**src/rtl/serial_adder.sv**
```systemverilog
// Bit-serial adder: one full-adder cell and a carry flop produce {o_co, o_sum} = i_a + i_b + i_ci
// over WIDTH RUN cycles, bracketed by a start/busy/done handshake.
module serial_adder #(
  parameter int unsigned WIDTH = 8
) (
  input  logic             i_clk,
  input  logic             i_rst,
  input  logic             i_start,
  input  logic [WIDTH-1:0] i_a,
  input  logic [WIDTH-1:0] i_b,
  input  logic             i_ci,
  output logic             o_busy,
  output logic             o_done,
  output logic [WIDTH-1:0] o_sum,
  output logic             o_co
);

  localparam int unsigned CntW = (WIDTH > 1) ? $clog2(WIDTH) : 1;
  localparam logic [CntW-1:0] LastCnt = CntW'(WIDTH - 1);

  typedef enum logic [1:0] {
    StIdle,
    StRun,
    StDone
  } state_e;

  state_e           r_state;
  logic [WIDTH-1:0] r_shift_a;
  logic [WIDTH-1:0] r_shift_b;
  logic             r_carry;
  logic [CntW-1:0]  r_count;
  logic [WIDTH-1:0] r_sum;
  logic             r_co;

  state_e           w_state_d;
  logic [WIDTH-1:0] w_shift_a_d;
  logic [WIDTH-1:0] w_shift_b_d;
  logic             w_carry_d;
  logic [CntW-1:0]  w_count_d;
  logic [WIDTH-1:0] w_sum_d;
  logic             w_co_d;

  logic             w_fa_s;
  logic             w_fa_c;
  logic [WIDTH:0]   w_sum_cat;

  // Single full-adder cell shared by every bit position.
  assign w_fa_s = r_shift_a[0] ^ r_shift_b[0] ^ r_carry;
  assign w_fa_c = (r_shift_a[0] & r_shift_b[0]) | (r_carry & (r_shift_a[0] ^ r_shift_b[0]));

  // New bit enters at the MSB; after WIDTH shifts the LSB sum bit lands at position 0.
  assign w_sum_cat = {w_fa_s, r_sum};

  always_comb begin
    w_state_d   = r_state;
    w_shift_a_d = r_shift_a;
    w_shift_b_d = r_shift_b;
    w_carry_d   = r_carry;
    w_count_d   = r_count;
    w_sum_d     = r_sum;
    w_co_d      = r_co;
    case (r_state)
      StIdle: begin
        if (i_start) begin
          w_shift_a_d = i_a;
          w_shift_b_d = i_b;
          w_carry_d   = i_ci;
          w_count_d   = '0;
          w_sum_d     = '0;
          w_co_d      = 1'b0;
          w_state_d   = StRun;
        end
      end
      StRun: begin
        w_shift_a_d = r_shift_a >> 1;
        w_shift_b_d = r_shift_b >> 1;
        w_sum_d     = w_sum_cat[WIDTH:1];
        w_carry_d   = w_fa_c;
        w_count_d   = r_count + CntW'(1);
        if (r_count == LastCnt) begin
          w_co_d    = w_fa_c;
          w_state_d = StDone;
        end
      end
      StDone: begin
        w_state_d = StIdle;
      end
      default: begin
        w_state_d = StIdle;
      end
    endcase
  end

  always_ff @(posedge i_clk or posedge i_rst) begin
    if (i_rst) begin
      r_state   <= StIdle;
      r_shift_a <= '0;
      r_shift_b <= '0;
      r_carry   <= 1'b0;
      r_count   <= '0;
      r_sum     <= '0;
      r_co      <= 1'b0;
    end else begin
      r_state   <= w_state_d;
      r_shift_a <= w_shift_a_d;
      r_shift_b <= w_shift_b_d;
      r_carry   <= w_carry_d;
      r_count   <= w_count_d;
      r_sum     <= w_sum_d;
      r_co      <= w_co_d;
    end
  end

  assign o_busy = (r_state == StRun);
  assign o_done = (r_state == StDone);
  assign o_sum  = r_sum;
  assign o_co   = r_co;

endmodule
```
**config.mk**
```make
export PLATFORM = asap7
export DESIGN_NAME = serial_adder
export DESIGN_NICKNAME = d
export VERILOG_FILES = /design/src/rtl/serial_adder.sv
export SDC_FILE = /design/constraint.sdc
export NUM_CORES = 1
export LEC_CHECK = 0
export BUFFER_PORTS_ARGS = -buffer_cell BUFx4_ASAP7_75t_R
export CORE_MARGIN = 1.2
export CORE_UTILIZATION = 45
export CORNER = BC
export CTS_CLUSTER_SIZE = 16
export DETAILED_ROUTE_END_ITERATION = 7
export PLACE_DENSITY_LB_ADDON = 0.05
export SYNTH_ARGS = -nofsm -noshare
export SYNTH_HDL_FRONTEND = slang
export SYNTH_SLANG_ARGS = --single-unit
```
**constraint.sdc**
```tcl
# times in ps, capacitances in fF
create_clock -name i_clk -period 211 [get_ports i_clk]
set_input_delay 31.65 -clock i_clk [delete_from_list [all_inputs] [get_ports i_clk]]
set_output_delay 31.65 -clock i_clk [all_outputs]
set_load 5 [all_outputs]
```
After elaboration in Yosys (flattened, before gate mapping). Cells that the tools add are included. W data, S select, Z words.

$add $sub $neg: 1. Equal/unequal tests: 5. Muxes and demuxes: 16. Bitwise gates (word level): 5. Reduce and logical (&&, ||, !) cells: 5.

Operators with widths (count): $pmux W8 S2 (3); $mux W8 (3); $pmux W3 S2 (1); $mux W2 (2); $pmux W1 S2 (2); $pmux W2 S2 (1); $reduce_and A2 Y1 (2); $add A3 B1 Y3 const B (1); $eq A3 B3 Y1 const B (1); $mux W1 (3); $mux W3 (1); $reduce_and A3 Y1 (1); $and A1 B1 Y1 (2); $eq A2 B1 Y1 const B (1); $eq A2 B2 Y1 const B (1); $logic_not A2 Y1 (1); $ne A2 B1 Y1 const B (1); $ne A2 B2 Y1 const B (1); $reduce_bool A2 Y1 (1); $xor A1 B1 Y1 (2); $or A1 B1 Y1 (1).

Register bits after elaboration: 31. Bits of input ports: 20. Output and inout port bits: 11. Word-level logic and storage cells: 39.

Logic depth before layout (Yosys ltp). Gate-level depths: netlist of run 1.

Depth after elaboration: 5. Mapped depth: 6. Gate-level depth less buffers: 5.

Least setup slack after synthesis of run 1. Ideal clock, no wire load.

Path type: register to register. Start point: reg r_state[1]. End point: reg r_shift_a[0]. Library setup time: 15.2 ps. Arrival: 147.7 ps. Data required time: 195.8 ps. Slack: 48.1 ps. Cell stages (with the launch flop): 6. Path buffers: 2. Period minus slack after synthesis: 162.9 ps. Cell sequence: DFFASRHQNx1 -> BUFx6f -> OA21x2 -> BUFx6f -> OA211x2 -> AOI21x1.

Word-level cells in the longest chain between the ends: 3. Elaborated cells on any way between the ends: 6. Classes of those cells: 2 x eq/ne; 1 x mux; 3 x reduce/logical.

Ends and longest elaborated chain: start, declared (line 27) `state_e r_state;`; start signal, assigned (line 96) `r_state <= StIdle;`; start signal, assigned (line 104) `r_state <= w_state_d;`; $eq A2 B1 Y1 or $logic_not A2 Y1 (tied branches) (line 62) `case (r_state)`; $reduce_bool A2 Y1 (no line) or $ne A2 B2 Y1 (tied branches); $reduce_and A2 Y1 (no line); end signal, assigned (line 105) `r_shift_a <= w_shift_a_d;`; end, declared (line 28) `logic [WIDTH-1:0] r_shift_a;`.

Parallel ways exist; a longest one is shown, timed or not. A chain may end at the register's enable or synchronous reset.

Worst setup path in the final report of run 1.
Start point: reg r_state[0]. End point: out o_busy.

Word-level cells in the longest chain between the ends: 1.

Ends and longest elaborated chain: $eq A2 B1 Y1 (line 114) `assign o_busy = (r_state == StRun);`; end, declared (line 12) `output logic o_busy,`.

Every way passes these cells.

==> out/qor.yml, run 1 <==
whs_ps: 21.8
crit_type: "flop to output pin"
track_usage_pct: 6.50
cp.arrival_ps: 173
cellPowerDensity_nw_per_um2: 46000
period_needed_ps: 205
cts_sinks: 31
cp-start-kind: "flop"
crit_fanout: 18
ys.flop_type: "DFFASRHQNx1"
route.detailed.drc: 0
end_kind: "output pin"
pwr-share-clk_pct: 15.0
gp_congestion: 0.519
fillers: 271
hold_violations: 0
ys_ff_latch: 31
status: "complete, no violations"
fp-row-count: 25
relSlewSlack_pct: 74.1
syn_avg_cell_area_um2: 0.150
diodes: 0
clk_latency_ps: 37
layout-drive-gt1-share_pct: 33.3
p_comb_share_pct: 52.9
ioPinCount: 31
via_per_inst: 6.24
min-delay-path-class: "input port to async pin"
start_util_pct: 47.8
netlist_area_um2: 22.8
async_flop_share_pct: 100
yosys.area.top_type_share_pct: 51.5
synth.distinct_cells: 27
p_int_w: 0.000848
seq_power_share_pct: 32.1
p_sw_share_pct: 38.1
chipHeight_um: 9.52
yosysWarnings: 1
dr.pass1.iters: 4
synthToLayoutAreaGrowth_pct: 30.3
grt_overflow_total: 0
numCtsBuffers: 5
grt_pass1_wl_um: 740
synth_area_leaders: "DFFASRHQNx1 51%, AOI21x1 7.2%, OA211x2 7.2%"
htree_levels: 2
grt_pass1_vias: 1666
vias: 1698
core_um2: 47.7
fin_worst_skew_ps: 3.04
clkTransAtPathRegs_ps: 22
root_buffer: "BUFx2"
totalWireLength_um: 458
timing.final.ws_setup_ps: 5.97
holdBufCountCts: 0
cp_data_required_time_ps: 179
drt.antenna.violating_nets: 0
drtIter0Drc: 56
setup_tns_ps: 0
reg2reg_from: "r_state[0]"
max_freq_mhz: 4880
worst_pin_slew_ps: 82.9
setup_violations: 0
slew_viol_final: 0
port_buffers: 30
dp_hpwl_um: 324
syn_inst: 152
grt_setup_unrepaired: "no"
p_switching_w: 0.000521
avgRoutedWirePerCell_um: 1.68
cts_tree: "built"
p_leak_nw: 13.3
layout.nets: 242
die_area_um2: 90.7
die_width_um: 9.52
cap_violations: 0
post-place-ws_ps: 33.1
clock_path_buffers: 2
ir_drop_v: 0.00795
post-route-period-util_pct: 97.2
grt_max_degree: 32
crit_path_start: "r_state[0]"
synth_top_area_cell: "DFFASRHQNx1"
ys_seq_area_share_pct: 51.5
## worst max-delay path: stages, from the launching register on
cell         delay (ps)
DFFASRHQNx1          55
INVx4                15
NAND2x2              16
INVx4                15
BUFx4                28
## cell families (layout without fill, tap and decap cells)
group | count (synthesis) | after routing | synth area share [%]
buffers and inverters | 43 | 83 | 11.2
AND/OR/NAND/NOR | 21 | 21 | 8.30
other | 1 | 31 | 0.192
flip-flops | 31 | 31 | 51.5
adder cells (fa/ha/maj) | 1 | 1 | 0.894
AO/OA/AOI/OAI | 55 | 55 | 27.9
## cell usage in the layout, fill, tap and decap left out, types with 2 or more instances in the layout
cell type    count
OAI21x1          2
OR3x1           14
OA211x2         14
DFFASRHQNx1     31
BUFx2            5
AO21x1           4
INVx4            2
AO22x1           8
INVx1           32
BUFx3            9
BUFx4           30
BUFx12           3
TIEHIx1         31
AOI21x1         14
OA21x2           4
AND2x2           2
AO32x1           7
## cell usage after synthesis, types with 2 or more instances
cell and count:
DFFASRHQNx1 31, INVx1 31, AOI21x1 14, OA211x2 14
OR3x1 14, AO22x1 8, AO32x1 7, AO21x1 4
OA21x2 4, BUFx3 3, AND2x2 2, BUFx2 2
BUFx6f 2, INVx4 2, OAI21x1 2
## stage by stage
stage / total power (W) / util, % / cells / area [um^2]
5_1_grt: 0.00142 / 62.3 / 272 / 29.7
2_1_floorplan: 0.00104 / - / 182 / 24.1
3_5_place_dp: 0.00115 / 59.2 / 259 / 28.3
4_1_cts: 0.00135 / 61.6 / 268 / 29.4
6_report: 0.00137 / 62.3 / 272 / 29.7
3_3_place_gp: 0.00114 / 59.2 / 259 / 28.3
## registers in the layout, summed over array words and instances, names as in the netlist
signal	flops
r_shift_a	8
o_co	1
o_sum	8
r_carry	1
r_state	2
r_count	3
r_shift_b	8
## metal layers
metal | up-vias | track usage [%] | wire, um
M4 | 22 | 2.92 | 40
M2 | 959 | 12.8 | 157
M7 | - | 0 | 0
M6 | 0 | 0 | 0
M3 | 94 | 13.4 | 237
M1 | 623 | - | -
M5 | 0 | 2.61 | 22
## repair_timing
item                                    4_1_cts  5_1_grt
cloned                                        0        1
endpoints found under the setup margin        2        2
setup buffers                                 1        4
pin swaps                                     0        1
gates resized for setup                       0        0
## area by class of cell
class	instances	area [um^2]	share of cell area, %
inverter	35	1.75	5.88
sequential	31	11.8	39.5
tap	50	1.46	4.90
timing repair inverter	1	0.0437	0.147
timing repair buffer	39	3.85	12.9
multi-input combinational	77	8.47	28.5
tie	31	1.36	4.56
clock buffer	8	1.06	3.58
## worst paths after layout
path                                 to  slack (ps)  cells after the start
setup / recovery                 o_busy           6                      4
hold / removal             r_shift_a[0]          22                      3
setup reg to reg                   o_co          21                      5
hold reg to reg            r_shift_a[3]          39                      1
max in group asynchronous       r_carry         172                      3
min in group i_clk         r_shift_b[3]          22                      4
## power by group through the flow
stage | Sequential (W) | Clock [W] | Combinational [W]
after CTS | 0.000440 | 0.000207 | 0.000707
after detailed placement | 0.000448 | 0 | 0.000702
after global routing | 0.000446 | 0.000214 | 0.000757
after global placement | 0.000446 | 0 | 0.000690
after floorplan | 0.000438 | 0 | 0.000601
final | 0.000440 | 0.000206 | 0.000724
No activity file was read; power rests on OpenSTA's default activity.
==> run 2: changes to the inputs <==
--- a/config.mk
+++ b/config.mk
@@ -12,6 +12,7 @@
 export CTS_CLUSTER_SIZE = 16
 export DETAILED_ROUTE_END_ITERATION = 7
 export PLACE_DENSITY_LB_ADDON = 0.05
+export REMOVE_ABC_BUFFERS = 1
 export SYNTH_ARGS = -nofsm -noshare
 export SYNTH_HDL_FRONTEND = slang
 export SYNTH_SLANG_ARGS = --single-unit
==> constraint.sdc (replaced) <==
# times in ps, capacitances in fF
create_clock -name i_clk -period 211 [get_ports i_clk]
set_input_delay 31.65 -clock i_clk [delete_from_list [all_inputs] [get_ports i_clk]]
set_output_delay 31.65 -clock i_clk [all_outputs]
set_load 10 [all_outputs]
==> run 2 against run 1 <==
Register-to-register slack improved by 12 ps. Via count fell by 4.5%. Sequential cell count did not move. Maximum frequency barely moved. Clock-buffer cell count fell by 2. Hold slack improved by 3.0 ps. Combinational power rose by 7.7%. Critical endpoint is now o_done. Largest cell class unchanged.
==> out/qor.yml, run 2 (synthesized netlist as in run 1, its figures left out) <==
status: "complete, no violations"
track_usage_pct: 6.30  # -0.20 points
via_per_inst: 6.03  # -3.5%
setup_violations: 0  # unchanged
root_buffer: "BUFx2"
die_area_um2: 90.7  # unchanged
min-delay-path-class: "input port to flop"
synthToLayoutAreaGrowth_pct: 27.4
totalWireLength_um: 434  # -5.2%
cp-start-kind: "flop"
period_needed_ps: 205  # +0.0276 ps
max_freq_mhz: 4880  # about the same
ir_drop_v: 0.00661  # -17%
cellPowerDensity_nw_per_um2: 45500  # -1.1%
hold_violations: 0  # unchanged
vias: 1621  # -4.5%
worst-r2r-setup-slack_ps: 34  # +12 ps
holdBufCountCts: 0  # unchanged
grt_pass1_wl_um: 724  # -2.2%
avgRoutedWirePerCell_um: 1.61  # -4.2%
layout_common_cells: "31 x INVx1, 31 x DFFASRHQNx1, 31 x TIEHIx1"
ioPinCount: 31  # unchanged
clock_path_buffers: 2  # unchanged
grt_setup_unrepaired: "no"
cts_tree: "built"
end_kind: "output pin"
slew_viol_final: 0  # unchanged
core_um2: 47.7  # unchanged
cts_sinks: 31  # unchanged
r2r-end: "r_shift_a[6]"
clk_latency_ps: 36  # about the same
min_path_cells: 4
clkTransAtPathRegs_ps: 20  # -2 ps
chipHeight_um: 9.52  # unchanged
drtIter0Drc: 50  # -11%
reg2reg_from: "r_state[0]"
numCtsBuffers: 5  # unchanged
fin_worst_skew_ps: 2.55  # -0.483 ps
dr.pass1.iters: 3  # -1
layout-drive-gt1-share_pct: 32.9  # -0.46 points
grt_pass1_vias: 1525  # -8.5%
crit_fanout: 13  # -5
crit_type: "flop to output pin"
layout.nets: 241  # -0.41%
worst_pin_slew_ps: 74.5  # -8.42 ps
drt.antenna.violating_nets: 0  # unchanged
p_leak_nw: 12.8  # -3.8%
grt_max_degree: 32  # unchanged
cap_violations: 0  # unchanged
min_to: "r_shift_b[3]"
ff2ff_path_depth: 4  # -1
fp-row-count: 25  # unchanged
grt_overflow_total: 0  # unchanged
diodes: 0  # unchanged
htree_levels: 2  # unchanged
cp_data_required_time_ps: 179  # about the same
cp.arrival_ps: 173  # about the same
relSlewSlack_pct: 76.7  # +2.6 points
setup_tns_ps: 0  # unchanged
min-delay-start: "i_b[3]"
post-route-period-util_pct: 97.2  # about the same
gp_congestion: 0.528  # +1.8%
dp_hpwl_um: 317  # -2.0%
port_buffers: 30  # unchanged
die_width_um: 9.52  # unchanged
route.detailed.drc: 0  # unchanged
start_util_pct: 47.8  # unchanged
finalPower_w: 0.00132  # -3.3%
==> run 2: metrics by stage <==
stage	hold slack (ps)	utilization [%]	instances	instance area, um^2	setup slack, ps
after floorplan	37.2	-	174	23.3	13.0
after global placement	38.4	59.2	259	28.3	29.8
after detailed placement	38.6	59.2	259	28.3	26.6
after CTS	23.8	60.9	269	29.1	1.53
after global routing	22.6	60.9	269	29.1	1.97
final	24.8	60.9	269	29.1	5.94
==> run 2: report_power, final <==
group          switching, W  total (W)  internal [W]
registers         0.0000728   0.000439      0.000366
clock network     0.0000673   0.000105     0.0000380
logic              0.000428   0.000780      0.000352
==> run 2: repair_timing <==
| action | in CTS | in global routing |
|---|---|---|
| gates resized for setup | 0 | 1 |
| setup endpoints to repair | 2 | 2 |
| pin swaps | 1 | 0 |
| setup buffers | 4 | 1 |
==> run 2: layer usage <==
metal	routed length [um]	global-route usage, %	vias up	part of all wire, %
M7	0	0	-	0
M6	0	0	0	0
M5	22	2.47	0	5.1
M4	42	3.15	18	9.7
M3	209	12.3	86	48
M2	159	13.0	898	37
M1	-	-	619	-
==> run 2: how the worst max path moves through the flow <==
| stage | startpoint | to | slack, ps |
|---|---|---|---|
| 2_1_floorplan | r_state[0] | r_shift_a[0] | 13 |
| 3_3_place_gp | r_state[1] | o_busy | 30 |
| 3_5_place_dp | r_state[1] | o_busy | 27 |
| 4_1_cts | r_state[1] | o_done | 2 |
| 5_1_grt | r_state[0] | o_done | 2 |
| 6_report | r_state[0] | o_done | 6 |
==> run 2: critical path, cell delays in order, from the launching register on <==
cell	delay (ps)
DFFASRHQNx1	60
BUFx3	29
AND2x2	20
BUFx4	24
==> run 2: final cells by class <==
class                   instances  area, um^2
well taps                      50        1.46
repair buffers                 39        3.86
multi-input cells              77        8.47
tie cells                      31        1.36
flip-flops and latches         31        11.8
inverters                      35        1.75
fillers                       257        18.7
clock buffers                   6       0.437
==> run 3: changes to the inputs <==
--- a/config.mk
+++ b/config.mk
@@ -6,7 +6,7 @@
 export NUM_CORES = 1
 export LEC_CHECK = 0
 export BUFFER_PORTS_ARGS = -buffer_cell BUFx4_ASAP7_75t_R
-export CORE_MARGIN = 1.2
+export CORE_MARGIN = 0.75
 export CORE_UTILIZATION = 45
 export CORNER = BC
 export CTS_CLUSTER_SIZE = 16
==> run 3 against run 2 <==
Die area down 18%. Final area up 0.65%. Maximum frequency up 1.8%. Critical path depth up 1. Critical path type unchanged. Clock-buffer cell count up 2.
==> out/qor.yml, run 3 (synthesized netlist as in run 1, its figures left out) <==
status: "complete, no violations"
cp_data_required_time_ps: 179  # about the same
vias: 1616  # -0.31%
grt_max_degree: 32  # unchanged
crit_type: "flop to output pin"
start_util_pct: 46.0  # -1.8 points
die_area_um2: 74.4  # -18%
timing.final.ws_setup_ps: 9.66  # +3.72 ps
chipHeight_um: 8.62  # -9.5%
fp-row-count: 26  # +4.0%
grt_setup_unrepaired: "no"
cts_tree: "built"
period_needed_ps: 201  # -3.72 ps
hold_violations: 0  # unchanged
worst_pin_slew_ps: 86.9  # +12.4 ps
post-place-ws_ps: 31.5  # +4.92 ps
ioPinCount: 31  # unchanged
htree_levels: 2  # unchanged
whs_ps: 21.1  # -3.70 ps
min-delay-path-class: "input port to async pin"
cap_violations: 0  # unchanged
drtIter0Drc: 15  # -70%
end_kind: "output pin"
max_freq_mhz: 4970  # +1.8%
reg2reg_from: "r_state[0]"
grt_overflow_total: 0  # unchanged
via_per_inst: 5.96  # -1.0%
p_leak_nw: 12.8  # -0.14%
clkTransAtPathRegs_ps: 21  # about the same
setup_tns_ps: 0  # unchanged
setup_violations: 0  # unchanged
utilization_pct: 59.0  # -2.0 points
gp_congestion: 0.511  # -3.2%
slew_viol_final: 0  # unchanged
crit_path_start: "r_state[0]"
die_width_um: 8.62  # -9.5%
cp-start-kind: "flop"
relSlewSlack_pct: 72.8  # -3.9 points
fin_worst_skew_ps: 3.57  # +1.02 ps
port_buffers: 30  # unchanged
clk_latency_ps: 37  # about the same
avgRoutedWirePerCell_um: 1.51  # -6.5%
route.detailed.drc: 0  # unchanged
dp_hpwl_um: 288  # -9.1%
synthToLayoutAreaGrowth_pct: 28.2
diodes: 0  # unchanged
layout-drive-gt1-share_pct: 32.9  # unchanged
drt.antenna.violating_nets: 0  # unchanged
crit_fanout: 18  # +5
ir_drop_v: 0.00742  # +12%
layout.nets: 239  # -0.83%
totalWireLength_um: 409  # -5.8%
track_usage_pct: 7.38  # +1.1 points
cts_sinks: 31  # unchanged
grt_pass1_wl_um: 707  # -2.3%
dr.pass1.iters: 4  # +1
layout_common_cells: "31 x INVx1, 31 x DFFASRHQNx1, 31 x TIEHIx1"
root_buffer: "BUFx2"
core_um2: 49.7  # +4.0%
numCtsBuffers: 5  # unchanged
cp.arrival_ps: 170  # -4 ps
grt_pass1_vias: 1623  # +6.4%
cellPowerDensity_nw_per_um2: 46500  # +2.1%
post-route-period-util_pct: 95.4  # -1.8 points
clock_path_buffers: 2  # unchanged
==> run 3: worst max-delay path, cell delays in order (launching register included) <==
cell         delay, ps
DFFASRHQNx1         55
INVx4               14
NAND2x2             18
INVx4               15
BUFx4f              24
==> run 3: final timing paths <==
kind                                end  slack [ps]  cells past startpoint
max reg2reg                        o_co          24                      4
max                              o_busy          10                      4
min in group i_clk         r_shift_b[3]          23                      4
min                        r_shift_b[7]          21                      3
max in group asynchronous      o_sum[2]         168                      3
min reg2reg                r_shift_a[5]          39                      1
==> run 3: power breakdown <==
group          internal, W  switching, W
sequential        0.000366     0.0000702
clock            0.0000756     0.0000737
combinational     0.000349      0.000426
==> run 3: final cells by class <==
cell class	count	area (um^2)
Clock buffer	8	0.744
Fill cell	297	20.4
Inverter	35	1.75
Multi-Input combinational cell	77	8.47
Sequential cell	31	11.8
Tap cell	52	1.52
Tie cell	31	1.36
Timing Repair Buffer	37	3.69
==> run 3: layer usage <==
layer  global-route usage [%]  routed length (um)  up-vias
M6                          0                   0        0
M3                       14.8                 213       80
M2                       15.4                 149      902
M4                       2.94                  30       17
M1                          -                   -      617
M7                          0                   0        -
M5                       2.98                  16        0
==> run 3: timing repair <==
item	in CTS	in global routing
setup buffers	1	2
hold endpoints to repair	0	0
gates resized for setup	0	1
setup endpoints to repair	1	1
pin swaps	1	1
hold buffers	0	0
==> run 3: per-stage QoR <==
stage / area, um^2 / power [W] / cells
finish: 29.3 / 0.00136 / 271
global route: 29.3 / 0.00141 / 271
CTS: 29.1 / 0.00135 / 269
detailed placement: 28.3 / 0.00120 / 260
global placement: 28.3 / 0.00119 / 260
floorplan: 23.3 / 0.00106 / 174
